## config.mk

```make
export PLATFORM = asap7
export DESIGN_NAME = win_line_scheduler
export DESIGN_NICKNAME = d
export VERILOG_FILES = /design/src/rtl/win_line_scheduler.sv
export SDC_FILE = /design/constraint.sdc
export NUM_CORES = 1
export LEC_CHECK = 0
export BUFFER_PORTS_ARGS = -buffer_cell BUFx2_ASAP7_75t_R
export CORE_MARGIN = 2.5
export CORE_UTILIZATION = 40
export CORNER = BC
export DETAILED_ROUTE_END_ITERATION = 16
export SYNTH_ARGS = -nofsm -noshare
export SYNTH_HDL_FRONTEND = slang
export SYNTH_SLANG_ARGS = --single-unit
export TNS_END_PERCENT = 30
```

## constraint.sdc

```tcl
# times in ps, capacitances in fF
create_clock -name clk -period 410 [get_ports clk]
set_clock_uncertainty 20 [all_clocks]
set_input_delay 41 -clock clk [delete_from_list [all_inputs] [get_ports clk]]
set_output_delay 41 -clock clk [all_outputs]
set_load 0.5 [all_outputs]
```

## src/rtl/win_line_scheduler.sv

```systemverilog
// win_line_scheduler: sequences the five-in-a-row check through a newly placed
// stone. Scans H, V, D and A in turn over one synchronous board read port,
// counting consecutive same-colour cells one cycle behind the read.
module win_line_scheduler #(
    parameter int unsigned RUN_LEN = 5,
    parameter int unsigned SPAN    = 4
) (
    input  logic       clk,
    input  logic       reset,
    input  logic       start,
    input  logic [3:0] pos_x,
    input  logic [3:0] pos_y,
    input  logic [1:0] player,
    output logic       rd_en,
    output logic [7:0] rd_addr,
    input  logic [1:0] rd_data,
    output logic       busy,
    output logic       done,
    output logic       win,
    output logic [1:0] win_dir
);

    typedef enum logic [1:0] {
        IDLE  = 2'd0,
        SCAN  = 2'd1,
        DRAIN = 2'd2,
        DONE  = 2'd3
    } state_t;

    localparam logic signed [5:0] K_LAST  = 6'(SPAN);
    localparam logic signed [5:0] K_FIRST = -K_LAST;
    localparam logic [2:0]        RUN_MAX = 3'(RUN_LEN);
    localparam logic [2:0]        RUN_HIT = 3'(RUN_LEN - 1);

    state_t            r_state;
    state_t            w_next;

    logic [3:0]        r_px;
    logic [3:0]        r_py;
    logic [1:0]        r_player;
    logic [1:0]        r_dir;
    logic signed [5:0] r_k;
    logic [2:0]        r_run;
    logic              r_cmp_valid;
    logic              r_cmp_on;
    logic [7:0]        r_last_addr;
    logic              r_win;
    logic [1:0]        r_win_dir;

    logic signed [5:0] w_bx;
    logic signed [5:0] w_by;
    logic signed [5:0] w_tx;
    logic signed [5:0] w_ty;
    logic              w_on;
    logic              w_match;
    logic              w_hit;
    logic              w_accept;

    assign w_bx = {2'b00, r_px};
    assign w_by = {2'b00, r_py};

    // Target cell for the current offset along the current direction.
    always_comb begin
        w_tx = w_bx;
        w_ty = w_by;
        unique case (r_dir)
            2'd0: w_tx = w_bx + r_k;
            2'd1: w_ty = w_by + r_k;
            2'd2: begin
                w_tx = w_bx + r_k;
                w_ty = w_by + r_k;
            end
            default: begin
                w_tx = w_bx + r_k;
                w_ty = w_by - r_k;
            end
        endcase
    end

    // Both coordinates in 0..15 means the upper two bits are clear.
    assign w_on     = (w_tx[5:4] == 2'b00) && (w_ty[5:4] == 2'b00);
    assign w_match  = r_cmp_valid && r_cmp_on && (rd_data == r_player);
    // Win is decided combinationally so the read issued in the same cycle is suppressed.
    assign w_hit    = w_match && (r_run >= RUN_HIT);
    assign w_accept = (r_state == IDLE) && start;

    // State register.
    always_ff @(posedge clk or posedge reset) begin
        if (reset) begin
            r_state <= IDLE;
        end else begin
            r_state <= w_next;
        end
    end

    // Next-state decode and strobes.
    always_comb begin
        w_next = r_state;
        rd_en  = 1'b0;
        busy   = 1'b1;
        done   = 1'b0;
        unique case (r_state)
            IDLE: begin
                busy = 1'b0;
                if (start) begin
                    w_next = (player == 2'b00) ? DONE : SCAN;
                end
            end
            SCAN: begin
                if (w_hit) begin
                    w_next = DONE;
                end else begin
                    rd_en = w_on;
                    if (r_k == K_LAST) begin
                        w_next = DRAIN;
                    end
                end
            end
            DRAIN: begin
                if (w_hit || (r_dir == 2'd3)) begin
                    w_next = DONE;
                end else begin
                    w_next = SCAN;
                end
            end
            default: begin
                done   = 1'b1;
                w_next = IDLE;
            end
        endcase
    end

    assign rd_addr = rd_en ? {w_ty[3:0], w_tx[3:0]} : r_last_addr;
    assign win     = r_win;
    assign win_dir = r_win_dir;

    // Request latch, offset/direction counters, compare pipeline and result.
    always_ff @(posedge clk or posedge reset) begin
        if (reset) begin
            r_px        <= '0;
            r_py        <= '0;
            r_player    <= '0;
            r_dir       <= '0;
            r_k         <= K_FIRST;
            r_run       <= '0;
            r_cmp_valid <= 1'b0;
            r_cmp_on    <= 1'b0;
            r_last_addr <= '0;
            r_win       <= 1'b0;
            r_win_dir   <= '0;
        end else begin
            r_cmp_valid <= (r_state == SCAN) && !w_hit;
            r_cmp_on    <= w_on;

            if (rd_en) begin
                r_last_addr <= rd_addr;
            end

            if ((r_state == SCAN) && !w_hit) begin
                r_k <= (r_k == K_LAST) ? K_FIRST : r_k + 6'sd1;
            end

            if (r_cmp_valid) begin
                if (w_match) begin
                    if (r_run < RUN_MAX) begin
                        r_run <= r_run + 3'd1;
                    end
                end else begin
                    r_run <= '0;
                end
            end

            if (w_hit) begin
                r_win     <= 1'b1;
                r_win_dir <= r_dir;
            end

            // Direction change overrides the DRAIN compare update of run.
            if ((r_state == DRAIN) && !w_hit && (r_dir != 2'd3)) begin
                r_dir <= r_dir + 2'd1;
                r_run <= '0;
            end

            if (w_accept) begin
                r_px        <= pos_x;
                r_py        <= pos_y;
                r_player    <= player;
                r_dir       <= '0;
                r_k         <= K_FIRST;
                r_run       <= '0;
                r_win       <= 1'b0;
                r_win_dir   <= '0;
            end
        end
    end

endmodule

```

* Word-level counts from Yosys, hierarchy flattened
Index checks and enable logic that the tools add are counted.
** Word-level totals
- Output and inout port bits :: 14
- Bits of input ports :: 15
- Register bits :: 36
- Logic and storage cells :: 81
** Operators by class
- Equality and inequality tests :: 11
- Reduce and logical (&&, ||, !) cells :: 23
- Order comparisons :: 2
- Multiplexer cells :: 27
- Add/subtract/negate cells :: 6
** Operator list (count)
- 6-bit 2-to-1 mux :: 4
- 2-bit 2-to-1 mux :: 9
- 3-bit 2-to-1 mux :: 5
- 5-bit by 6-bit adder with 6-bit output :: 2
- 6-bit case mux with 2 select lines :: 1
- 2-bit zero test :: 5
- 1-bit logical AND :: 8
- 8-bit 2-to-1 mux :: 1
- 6-bit by 2-bit adder with 6-bit output, second input constant :: 1
- 2-bit == test, second input constant :: 3
- 6-bit by 4-bit == test with 1-bit output, second input constant :: 1
- 1-bit 2-to-1 mux :: 6
- 2-bit case mux with 3 select lines :: 1
- 2-bit nonzero test :: 3
- 5-bit by 6-bit subtractor with 6-bit output :: 1
- 2-bit by 1-bit == test with 1-bit output, second input constant :: 2
- 2-bit inequality test, second input constant :: 2
- 4-bit by 1-bit inequality test with 1-bit output, second input constant :: 1
- 2-bit AND reduction :: 2
- 3-bit by 1-bit adder with 3-bit output, second input constant :: 1
- 3-bit greater-or-equal comparator, second input constant :: 1
- 3-bit < comparator, second input constant :: 1
- 3-bit inequality test, second input constant :: 1
- 3-bit nonzero test :: 1
- other kinds (6) :: 6

* Logic depth before layout (Yosys ltp)
Gate-level depths: netlist of the first run.
- Depth in word-level cells :: 8
- Gate-level depth with buffers :: 13
- Depth with buffers taken out :: 10

* Least setup slack after synthesis of the first run
OpenSTA, ideal clock, no wires.
- Kind :: register to output
- Start point :: reg r_k[0]
- End point :: out rd_addr[7]
- Stages on the path, launching flop included :: 14
- Arrival :: 305.7 ps
- Path buffers :: 3
- Setup slack :: 43.3 ps
- Path through :: DFFASRHQNx1 -> BUFx2 -> INVx1 -> AND2x2 -> XNOR2x2 -> FAx1 -> INVx1 -> OA31x2 -> OR3x1 -> OA211x2 -> BUFx6f -> NOR3x2 -> BUFx12f -> AOI21x1
** On the way
- Word-level cells in the longest chain between the ends :: 7
- Elaborated cells between the ends (all ways) :: 11
** Ends and longest elaborated chain
- from (decl) :: RTL line 42 : logic signed [5:0] r_k;
- from (signal assigned) :: RTL line 160 : r_k <= (r_k == K_LAST) ? K_FIRST : r_k + 6'sd1;
- 5-bit by 6-bit subtractor with 6-bit output (tied with other cells) :: RTL line 75 : w_ty = w_by - r_k;
- 6-bit case mux with 2 select lines or 6-bit 2-to-1 mux (tied branches)
- 2-bit zero test :: RTL line 81 : assign w_on = (w_tx[5:4] == 2'b00) && (w_ty[5:4] == 2'b00);
- 1-bit logical AND * :: RTL line 81
- 1-bit 2-to-1 mux * :: RTL line 110 : if (w_hit) begin
- 1-bit 2-to-1 mux * :: RTL line 102 : unique case (r_state)
- named net rd_en :: RTL line 14 : output logic rd_en,
- 8-bit 2-to-1 mux * :: RTL line 133 : assign rd_addr = rd_en ? {w_ty[3:0], w_tx[3:0]} : r_last_addr;
- to (decl) :: RTL line 15 : output logic [7:0] rd_addr,
The timed path passes the listed nets; every way through them passes the cells marked *.

* Worst setup path in the final report of the first run
- Start point :: reg r_dir[1]
- End point :: out rd_addr[7]
** On the way
- Word-level cells in the longest chain between the ends :: 8
- Elaborated cells between the ends (all ways) :: 12
** Ends and longest elaborated chain
- from (decl) :: RTL line 41 : logic [1:0] r_dir;
- from (signal assigned) :: RTL line 180 : r_dir <= r_dir + 2'd1;
- 2-bit == test or 2-bit by 1-bit == test with 1-bit output (tied branches) :: RTL line 66 : unique case (r_dir)
- 2-bit OR reduction (no source line)
- 6-bit case mux with 2 select lines :: RTL line 66
- 2-bit zero test :: RTL line 81
- 1-bit logical AND :: RTL line 81
- 1-bit 2-to-1 mux :: RTL line 110
- 1-bit 2-to-1 mux :: RTL line 102
- 8-bit 2-to-1 mux * :: RTL line 133
Mark *: on every way between the ends. The rest lies on a longest branch, timed or not.

==> impl_metrics.json, run 1 <==
{
  "status": "complete, no violations",
  "synth_area_sq_um": 37.15,
  "finalPower_uw": 1210,
  "setup-tns-final_ps": 0,
  "netlist.area_leader.share_pct": 36.73,
  "cap_violations": 0,
  "start_kind": "flip-flop",
  "yosysWarnings": 1,
  "arrival_ps": 335,
  "cts.sinks": 36,
  "yosysUniqueCellTypes": 42,
  "clock.fmax_mhz": 2523,
  "period_share_pct": 96.67,
  "clkPwrFrac_pct": 6.3,
  "m4_length_um": 54,
  "report.final.hold_viol_count": 0,
  "synth_xor_area_share_pct": 4.788,
  "grt_pass1_wl_mm": 1.155,
  "final_cell_mix": "BUFx2 (46), DFFASRHQNx1 (36), TIEHIx1 (36)",
  "clk_pin_slew_ps": 24,
  "final_common_cell": "BUFx2",
  "drc_errors": 0,
  "pin_count": 29,
  "routed_wl_um": 694,
  "worstSetupEndpointType": "output port",
  "wl_per_cell_um": 1.684,
  "synth_area_per_cell_sq_um": 0.1407,
  "drt-initial-drc-count": 83,
  "p_sw_share_pct": 43.46,
  "setup_viol": 0,
  "drt.antenna.violating_nets": 0,
  "intPower_uw": 683.9,
  "pwr-share-seq_pct": 22.6,
  "core_area_sq_um": 87.74,
  "cts_buffers": 5,
  "yosysTopAreaCell": "DFFASRHQNx1",
  "hpwl_um": 535.9,
  "cts_tree": "done",
  "ys_seq_area_share_pct": 36.73,
  "nets": 362,
  "synth_comb_area_leader": "compound AO/OA/AOI/OAI gates",
  "holdWs_ps": 4.131,
  "drive_gt1_share_pct": 39.24,
  "crit_fanout": 9,
  "synth-adder-area-share_pct": 2.198,
  "diodes": 0,
  "area_delta_synth_final_pct": 17.43,
  "power_frac_comb_pct": 71.1,
  "netlist_instances": 264,
  "die_area_sq_um": 214.2,
  "min_path_type": "in2reg",
  "die_h_um": 14.64,
  "vdd_drop_max_v": 0.008298,
  "track_usage_pct": 4.081,
  "fp-row-count": 34,
  "synth_simple_gate_area_share_pct": 22.45,
  "routed_via_density": 6.345,
  "worstPathRequired_ps": 349,
  "cts_buffer_depth": 2,
  "m2Wirelength_um": 299,
  "vias": 2614,
  "clock_latency_ps": 38,
  "cts_htree_levels": 2,
  "slew_viol_final": 0,
  "slew_headroom_pct": 70.39,
  "grt.overflow.total": 0,
  "dr.pass1.iters": 3,
  "start_util_pct": 42.34,
  "wl_m3_um": 315,
  "p_per_area_nw_per_um2": 27730,
  "synth-seq-cells": 36,
  "timing.final.crit_period_ps": 396.3,
  "synth.top_cells.by_area": "DFFASRHQNx1 (37%), OA21x2 (5.2%), AOI21x1 (4.1%)",
  "worst_pin_slew_ps": 94.74,
  "grt_pass1_vias": 2384,
  "synth_compound_area_share_pct": 25.31,
  "gp_congestion": 0.5474,
  "die-width_um": 14.64,
  "path_class": "reg2out",
  "numPortBuffers": 28,
  "p_sw_uw": 525.8,
  "root_buffer": "BUFx2",
  "power_leakage_uw": 0.02329,
  "grt_max_degree": 37,
  "rsz0062_at_grt": "false"
}
==> path summary, 6_finish.rpt <==
| check | cells past startpoint | end | slack [ps] | from |
|---|---|---|---|---|
| min in group asynchronous | 3 | r_last_addr[0] | 5 | reset |
| worst max register to register | 12 | r_last_addr[4] | 83 | r_dir[1] |
| worst min-delay path | 4 | r_py[2] | 4 | pos_y[2] |
| worst max-delay path | 12 | rd_addr[7] | 14 | r_dir[1] |
| max in group asynchronous | 3 | r_k[4] | 312 | reset |
| worst min register to register | 1 | r_last_addr[6] | 20 | r_last_addr[6] |
==> timing repair <==
item / CTS / global route
setup endpoints to repair: 9 / 9
hold buffers: 11 / 0
gates resized for setup: 0 / 0
endpoints found under the hold margin: 11 / 0
pin swaps: 2 / 4
setup buffers: 7 / 3
==> cells by family (layout without fill, tap and decap cells) <==
family | Yosys count | after routing
AOI/OAI and AO/OA | 82 | 82
xor gates and xnor gates | 11 | 11
adders and majority gates | 4 | 4
buffers and inverters | 42 | 87
DFF | 36 | 36
other | 1 | 36
and+or+nand+nor | 88 | 88
==> power by group through the flow <==
stage          combinational (uW)  sequential, uW  clock, uW
2_1_floorplan                 780             258          0
3_3_place_gp                  807             278          0
3_5_place_dp                  812             278          0
4_1_cts                       854             274       78.0
5_1_grt                       910             279       82.3
6_report                      860             273       76.1
==> area by class of cell <==
cell class                      instances  area, sq um
Clock buffer                            8       0.6853
Fill cell                             499        44.12
Inverter                               24        1.094
Multi-Input combinational cell        185        20.34
Sequential cell                        36        13.65
Tap cell                               68        1.983
Tie cell                               36        1.575
Timing Repair Buffer                   55        4.301
==> layer usage <==
metal / global-route usage [%] / part of all wire (%) / vias to the layer above
M2: 10.04 / 43 / 1451
M4: 1.329 / 7.8 / 21
M3: 7.375 / 45 / 121
M1: - / - / 1021
M6: 0 / 0 / 0
M7: 0 / 0 / -
M5: 1.184 / 3.3 / 0
==> worst max-delay path: stages (launching register included) <==
cell and delay, ps:
DFFASRHQNx1 47, XNOR2x2 30, AND2x2 18, XNOR2x2 26, FAx1 20, INVx1 14
OA31x2 21, OR3x1 20, OA211x2 37, BUFx3 20, OA31x2 20, AOI21x1 9
BUFx2 14
==> cells in the mapped netlist, drive strengths merged <==
cell	number
XNOR2	7
TIEHI	1
AOI211	1
OA211	11
AOI21	13
OA31	4
INV	24
FA	4
XOR2	4
AO21	18
AO221	2
NOR3	2
AO32	1
AND4	4
OR2	9
OR5	1
AND5	1
NOR2	17
DFFASRHQN	36
OR4	10
OA21	19
AND2	10
NAND2	18
BUF	18
AND3	9
OAI21	10
OR3	7
AOI22	3
==> sequential cells by signal, indices dropped and copies added (netlist names) <==
signal / count
r_cmp_on: 1
r_cmp_valid: 1
r_dir: 2
r_k: 6
r_last_addr: 8
r_player: 2
r_px: 4
r_py: 4
r_run: 3
r_state: 2
win: 1
win_dir: 2
==> stage by stage <==
step | utilization, % | setup slack [ps] | std cells | area [sq um]
floorplan | - | 43.30 | 299 | 38.68
global placement | 46.96 | 30.05 | 383 | 41.20
detailed placement | 46.96 | 26.17 | 383 | 41.20
CTS | 49.42 | 0.9247 | 409 | 43.36
global route | 49.72 | 0.01507 | 412 | 43.62
finish | 49.72 | 13.67 | 412 | 43.62
No activity file was read; power rests on OpenSTA's default activity.
==> inputs of run 2 (changes only) <==
--- a/config.mk
+++ b/config.mk
@@ -6,8 +6,8 @@
 export NUM_CORES = 1
 export LEC_CHECK = 0
 export BUFFER_PORTS_ARGS = -buffer_cell BUFx2_ASAP7_75t_R
-export CORE_MARGIN = 2.5
-export CORE_UTILIZATION = 40
+export CORE_MARGIN = 1.5
+export CORE_UTILIZATION = 35
 export CORNER = BC
 export DETAILED_ROUTE_END_ITERATION = 16
 export SYNTH_ARGS = -nofsm -noshare
==> run 2 against run 1 <==
  * Clock power up 3.2%
  * Die area fell by 17%
  * Global-route usage grew 0.76 points
  * Critical endpoint is now rd_addr[0]
  * First-iteration DRC count decreased by 34%
  * Critical path type unchanged
  * Worst setup slack worse by 3.5 ps
  * Critical path depth is 1 lower
  * Non-clock buffer count is 1 lower
  * Final cell count up 1.2%
  * Sequential share of layout area down 0.20 points
==> impl_metrics.json, run 2 (synthesized netlist as in run 1, its figures left out) <==
{
  "status": "complete, no violations",
  "pre_cts_ws_ps": 25.99,
  "slew_viol_final": 0,
  "final_util_pct": 42.83,
  "cap_violations": 0,
  "min_path_type": "in2reg",
  "top_usage_layer": "M2",
  "hpwl_um": 532.7,
  "nets": 362,
  "grt_pass1_vias": 2389,
  "setup_viol": 0,
  "grt_util_m2_pct": 11.76,
  "cts_htree_levels": 2,
  "nFillCells": 532,
  "m4_usage_pct": 1.442,
  "gp_congestion": 0.5327,
  "fp-row-count": 37,
  "slew_headroom_pct": 52.36,
  "cts.sinks": 36,
  "wl_per_cell_um": 1.686,
  "grt.overflow.total": 0,
  "m3_usage_pct": 9.076,
  "die-width_um": 13.30,
  "start_util_pct": 36.24,
  "timing.final.crit_period_ps": 399.8,
  "vias": 2610,
  "setup-tns-final_ps": 0,
  "track_usage_pct": 4.837,
  "arrival_ps": 339,
  "pin_count": 29,
  "routed_via_density": 6.259,
  "root_buffer": "BUFx2",
  "report.final.hold_viol_count": 0,
  "finalPower_uw": 1229,
  "final_cell_mix": "BUFx2 (45), DFFASRHQNx1 (36), TIEHIx1 (36)",
  "die_area_sq_um": 176.9,
  "start_kind": "flip-flop",
  "vdd_drop_max_v": 0.009903,
  "final_common_cell": "BUFx2",
  "largest_register_ffs": 8,
  "worstSetupEndpointType": "output port",
  "worstPathRequired_ps": 349,
  "drt-initial-drc-count": 55,
  "worst_pin_slew_ps": 152.5,
  "grt_pass1_wl_mm": 1.151,
  "power_leakage_uw": 0.02340,
  "core_area_sq_um": 102.5,
  "dr.pass1.iters": 2,
  "cts_buffer_depth": 2,
  "cts_buffers": 5,
  "area_delta_synth_final_pct": 18.17,
  "period_share_pct": 97.52,
  "drc_errors": 0,
  "grt_max_degree": 28,
  "fin_ws_ps": 10.16,
  "largest_register": "r_last_addr",
  "clk_pin_slew_ps": 23,
  "diodes": 0,
  "clock.fmax_mhz": 2501,
  "clock_latency_ps": 38,
  "drt.antenna.violating_nets": 0,
  "routed_wl_um": 703,
  "path_class": "reg2out",
  "numPortBuffers": 28,
  "largest_registers": "r_last_addr (8), r_k (6)",
  "p_per_area_nw_per_um2": 28000,
  "die_h_um": 13.30,
  "cts_tree": "done",
  "crit_fanout": 5,
  "drive_gt1_share_pct": 39.07
}
run 2: stage by stage:
| step | instance area, sq um | hold slack [ps] | instances |
|---|---|---|---|
| final | 43.90 | 5.295 | 417 |
| after detailed placement | 41.29 | 20.35 | 388 |
| after global placement | 41.29 | 20.09 | 388 |
| after global routing | 43.90 | 3.101 | 417 |
| after floorplan | 38.68 | 19.19 | 299 |
| after CTS | 43.38 | 3.941 | 412 |
run 2: worst max-delay path, stage by stage (launching register included):
cell and delay [ps]:
DFFASRHQNx1 47, XNOR2x2 29, AND2x4 16, XNOR2x2 25
FAx1 26, INVx1 16, OA31x2 22, OR3x1 23
OA211x2 36, OR4x1 31, OA21x2 15, BUFx2 13
run 2: power by group:
group / internal [uW] / leakage [uW] / switching, uW
combinational: 451 / 0.0187 / 425
clock: 36.0 / 0.000489 / 42.5
sequential: 208 / 0.00423 / 67.6
total: 695 / 0.0234 / 535
run 2: worst paths after layout:
| path | startpoint | endpoint | slack, ps | cells after the start |
|---|---|---|---|---|
| setup / recovery | r_dir[1] | rd_addr[0] | 10 | 11 |
| hold / removal | pos_y[2] | r_py[2] | 5 | 4 |
| setup reg to reg | r_dir[1] | r_last_addr[7] | 86 | 12 |
| hold reg to reg | r_last_addr[2] | r_last_addr[2] | 20 | 1 |
| max in group asynchronous | reset | r_py[2] | 287 | 3 |
| min in group asynchronous | reset | win | 15 | 2 |
run 2: layer usage:
layer,part of all wire [%],vias up,wire length [um]
M7,0,-,0
M6,0,0,0
M5,3.0,0,21
M4,5.5,25,39
M3,47,99,332
M2,44,1463,309
M1,-,1023,-
run 2: area by class of cell:
cell class / count / area [sq um] / area share (%)
Clock buffer: 7 / 0.6707 / 1.528
Inverter: 24 / 1.094 / 2.491
Multi-Input combinational cell: 186 / 20.51 / 46.73
Sequential cell: 36 / 13.65 / 31.09
Tap cell: 74 / 2.158 / 4.915
Tie cell: 36 / 1.575 / 3.587
Timing Repair Buffer: 54 / 4.243 / 9.665
run 2: what timing repair did:
action / 4_1_cts / 5_1_grt
hold endpoints to repair: 11 / 0
gates resized for setup: 0 / 2
cloned: 1 / 0
setup endpoints to repair: 9 / 8
pin swaps: 2 / 9
setup buffers: 5 / 5
hold buffers: 11 / 0
==> inputs of run 3 (changes only) <==
--- a/config.mk
+++ b/config.mk
@@ -6,9 +6,10 @@
 export NUM_CORES = 1
 export LEC_CHECK = 0
 export BUFFER_PORTS_ARGS = -buffer_cell BUFx2_ASAP7_75t_R
-export CORE_MARGIN = 1.5
+export CORE_MARGIN = 3
 export CORE_UTILIZATION = 35
 export CORNER = BC
+export CTS_CLUSTER_DIAMETER = 25
 export DETAILED_ROUTE_END_ITERATION = 16
 export SYNTH_ARGS = -nofsm -noshare
 export SYNTH_HDL_FRONTEND = slang
==> run 3 against run 2 <==
  * Power grew 2.3%
  * Sequential share of layout area is 0.45 points lower
  * Maximum frequency rose by 0.27%
  * Die area increased by 50%
  * Critical path type unchanged
==> impl_metrics.json, run 3 (synthesized netlist as in run 1, its figures left out) <==
{
  "status": "complete, no violations",
  "timing.final.crit_period_ps": 398.8,
  "worstSetupEndpointType": "output port",
  "worstPathRequired_ps": 349,
  "cts_buffer_depth": 2,
  "track_usage_pct": 3.360,
  "nFillCells": 552,
  "slew_headroom_pct": 46.22,
  "start_util_pct": 36.24,
  "die-width_um": 16.30,
  "gp_congestion": 0.5406,
  "cts_buffers": 5,
  "cts_htree_levels": 2,
  "clock.fmax_mhz": 2508,
  "pin_count": 29,
  "wl_per_cell_um": 1.758,
  "p_per_area_nw_per_um2": 28230,
  "die_area_sq_um": 265.8,
  "core_area_sq_um": 102.5,
  "slew_viol_final": 0,
  "largest_registers": "r_last_addr (8), r_k (6)",
  "final_area_sq_um": 44.54,
  "area_delta_synth_final_pct": 19.90,
  "largest_register_ffs": 8,
  "arrival_ps": 338,
  "setup_viol": 0,
  "cap_violations": 0,
  "slowest_delay_ps": 48,
  "grt_pass1_vias": 2370,
  "period_share_pct": 97.26,
  "worst_pin_slew_ps": 172.1,
  "routed_wl_um": 747,
  "die_h_um": 16.30,
  "nets": 369,
  "min_path_type": "in2reg",
  "drt.antenna.violating_nets": 0,
  "largest_register": "r_last_addr",
  "report.final.hold_viol_count": 0,
  "routed_via_density": 6.219,
  "slowest_stage": "DFFASRHQNx1",
  "vdd_drop_max_v": 0.01011,
  "clock_latency_ps": 39,
  "crit_path_frequent_cell": "BUFx3",
  "drt-initial-drc-count": 96,
  "regArea_sq_um": 13.65,
  "holdWs_ps": 1.665,
  "m2Wirelength_um": 315,
  "cts_tree": "done",
  "crit_fanout": 11,
  "wl_m3_um": 337,
  "grt_max_degree": 28,
  "cts.sinks": 36,
  "vias": 2643,
  "drive_gt1_share_pct": 40.46,
  "crit_chain": "BUFx3 -> BUFx3 -> XOR2x1 -> NOR3x1 -> OR2x2 -> OR3x1 -> OA211x2 -> BUFx3 -> OA31x2 -> AOI21x1 -> BUFx2",
  "m4_length_um": 48,
  "path_class": "reg2out",
  "power_leakage_uw": 0.02396,
  "setup-tns-final_ps": 0,
  "rsz0062_at_grt": "false",
  "clk_pin_slew_ps": 28,
  "grt_pass1_wl_mm": 1.178,
  "root_buffer": "BUFx2",
  "postPlaceCellArea_sq_um": 41.47,
  "final_common_cell": "BUFx2",
  "fp-row-count": 37,
  "grt.overflow.total": 0,
  "start_kind": "flip-flop",
  "numPortBuffers": 28,
  "multi_input_area_sq_um": 20.46,
  "dr.pass1.iters": 3,
  "diodes": 0,
  "final_cell_mix": "BUFx2 (44), DFFASRHQNx1 (36), TIEHIx1 (36)",
  "hpwl_um": 574.3,
  "drc_errors": 0
}
==> run 3: changes by cell type in the layout (fill, tap and decap cells not counted) <==
cell,previous run,this run
BUFx2,45,44
BUFx3,13,20
INVx3,1,2
AND2x2,9,10
AND2x4,1,0
INVx4,0,1
==> run 3: layout make-up <==
class | count | share of cell area [%]
multi-input combinational | 186 | 45.92
sequential | 36 | 30.64
timing repair buffer | 61 | 10.90
tap | 74 | 4.845
tie | 36 | 3.535
inverter | 24 | 2.455
clock buffer | 6 | 1.342
clock inverter | 2 | 0.3601
==> run 3: worst max-delay path, delay by kind of cell, from the launching register on <==
| family | cells | cell delay (ps) |
|---|---|---|
| XOR/XNOR | 1 | 40 |
| AO/OA/AOI/OAI | 3 | 65 |
| AND/OR/NAND/NOR | 3 | 75 |
| buffers and inverters | 4 | 65 |
| flip-flops | 1 | 48 |
==> run 3: through the flow <==
step                setup WS (ps)  power, uW  utilization (%)  cells
floorplan                   43.30       1039                -    299
global placement            29.92       1090            40.46    390
detailed placement          25.30       1095            40.46    390
CTS                         8.132       1235            42.80    418
global route               0.1920       1316            43.46    425
finish                      11.24       1258            43.46    425
==> run 3: report_power, final <==
group          internal (uW)  total (uW)  switching [uW]
registers                208         271            63.4
clock network           36.0        85.2            49.2
logic                    468         901             433
==> run 3: final timing paths <==
check	start	end	slack, ps	depth (start not counted)
worst min register to register	r_last_addr[2]	r_last_addr[2]	21	1
worst min-delay path	pos_y[2]	r_py[2]	2	4
min in group asynchronous	reset	r_run[0]	19	2
worst max register to register	r_dir[1]	r_last_addr[0]	86	10
max in group asynchronous	reset	win_dir[1]	276	3
worst max-delay path	r_dir[1]	rd_addr[7]	11	11
==> run 3: layer usage <==
layer	share of wire [%]	global-route usage [%]	vias up
M5	6.0	1.628	0
M1	-	-	1037
M7	0	0	-
M6	0	0	0
M3	45	6.060	104
M2	42	7.854	1480
M4	6.4	0.8972	22
==> run 3: timing repair <==
action	4_1_cts	5_1_grt
cloned	0	1
setup endpoints to repair	9	8
setup buffers	9	6
hold buffers	11	0
endpoints found under the hold margin	11	0
pin swaps	3	5
gates resized for setup	0	1
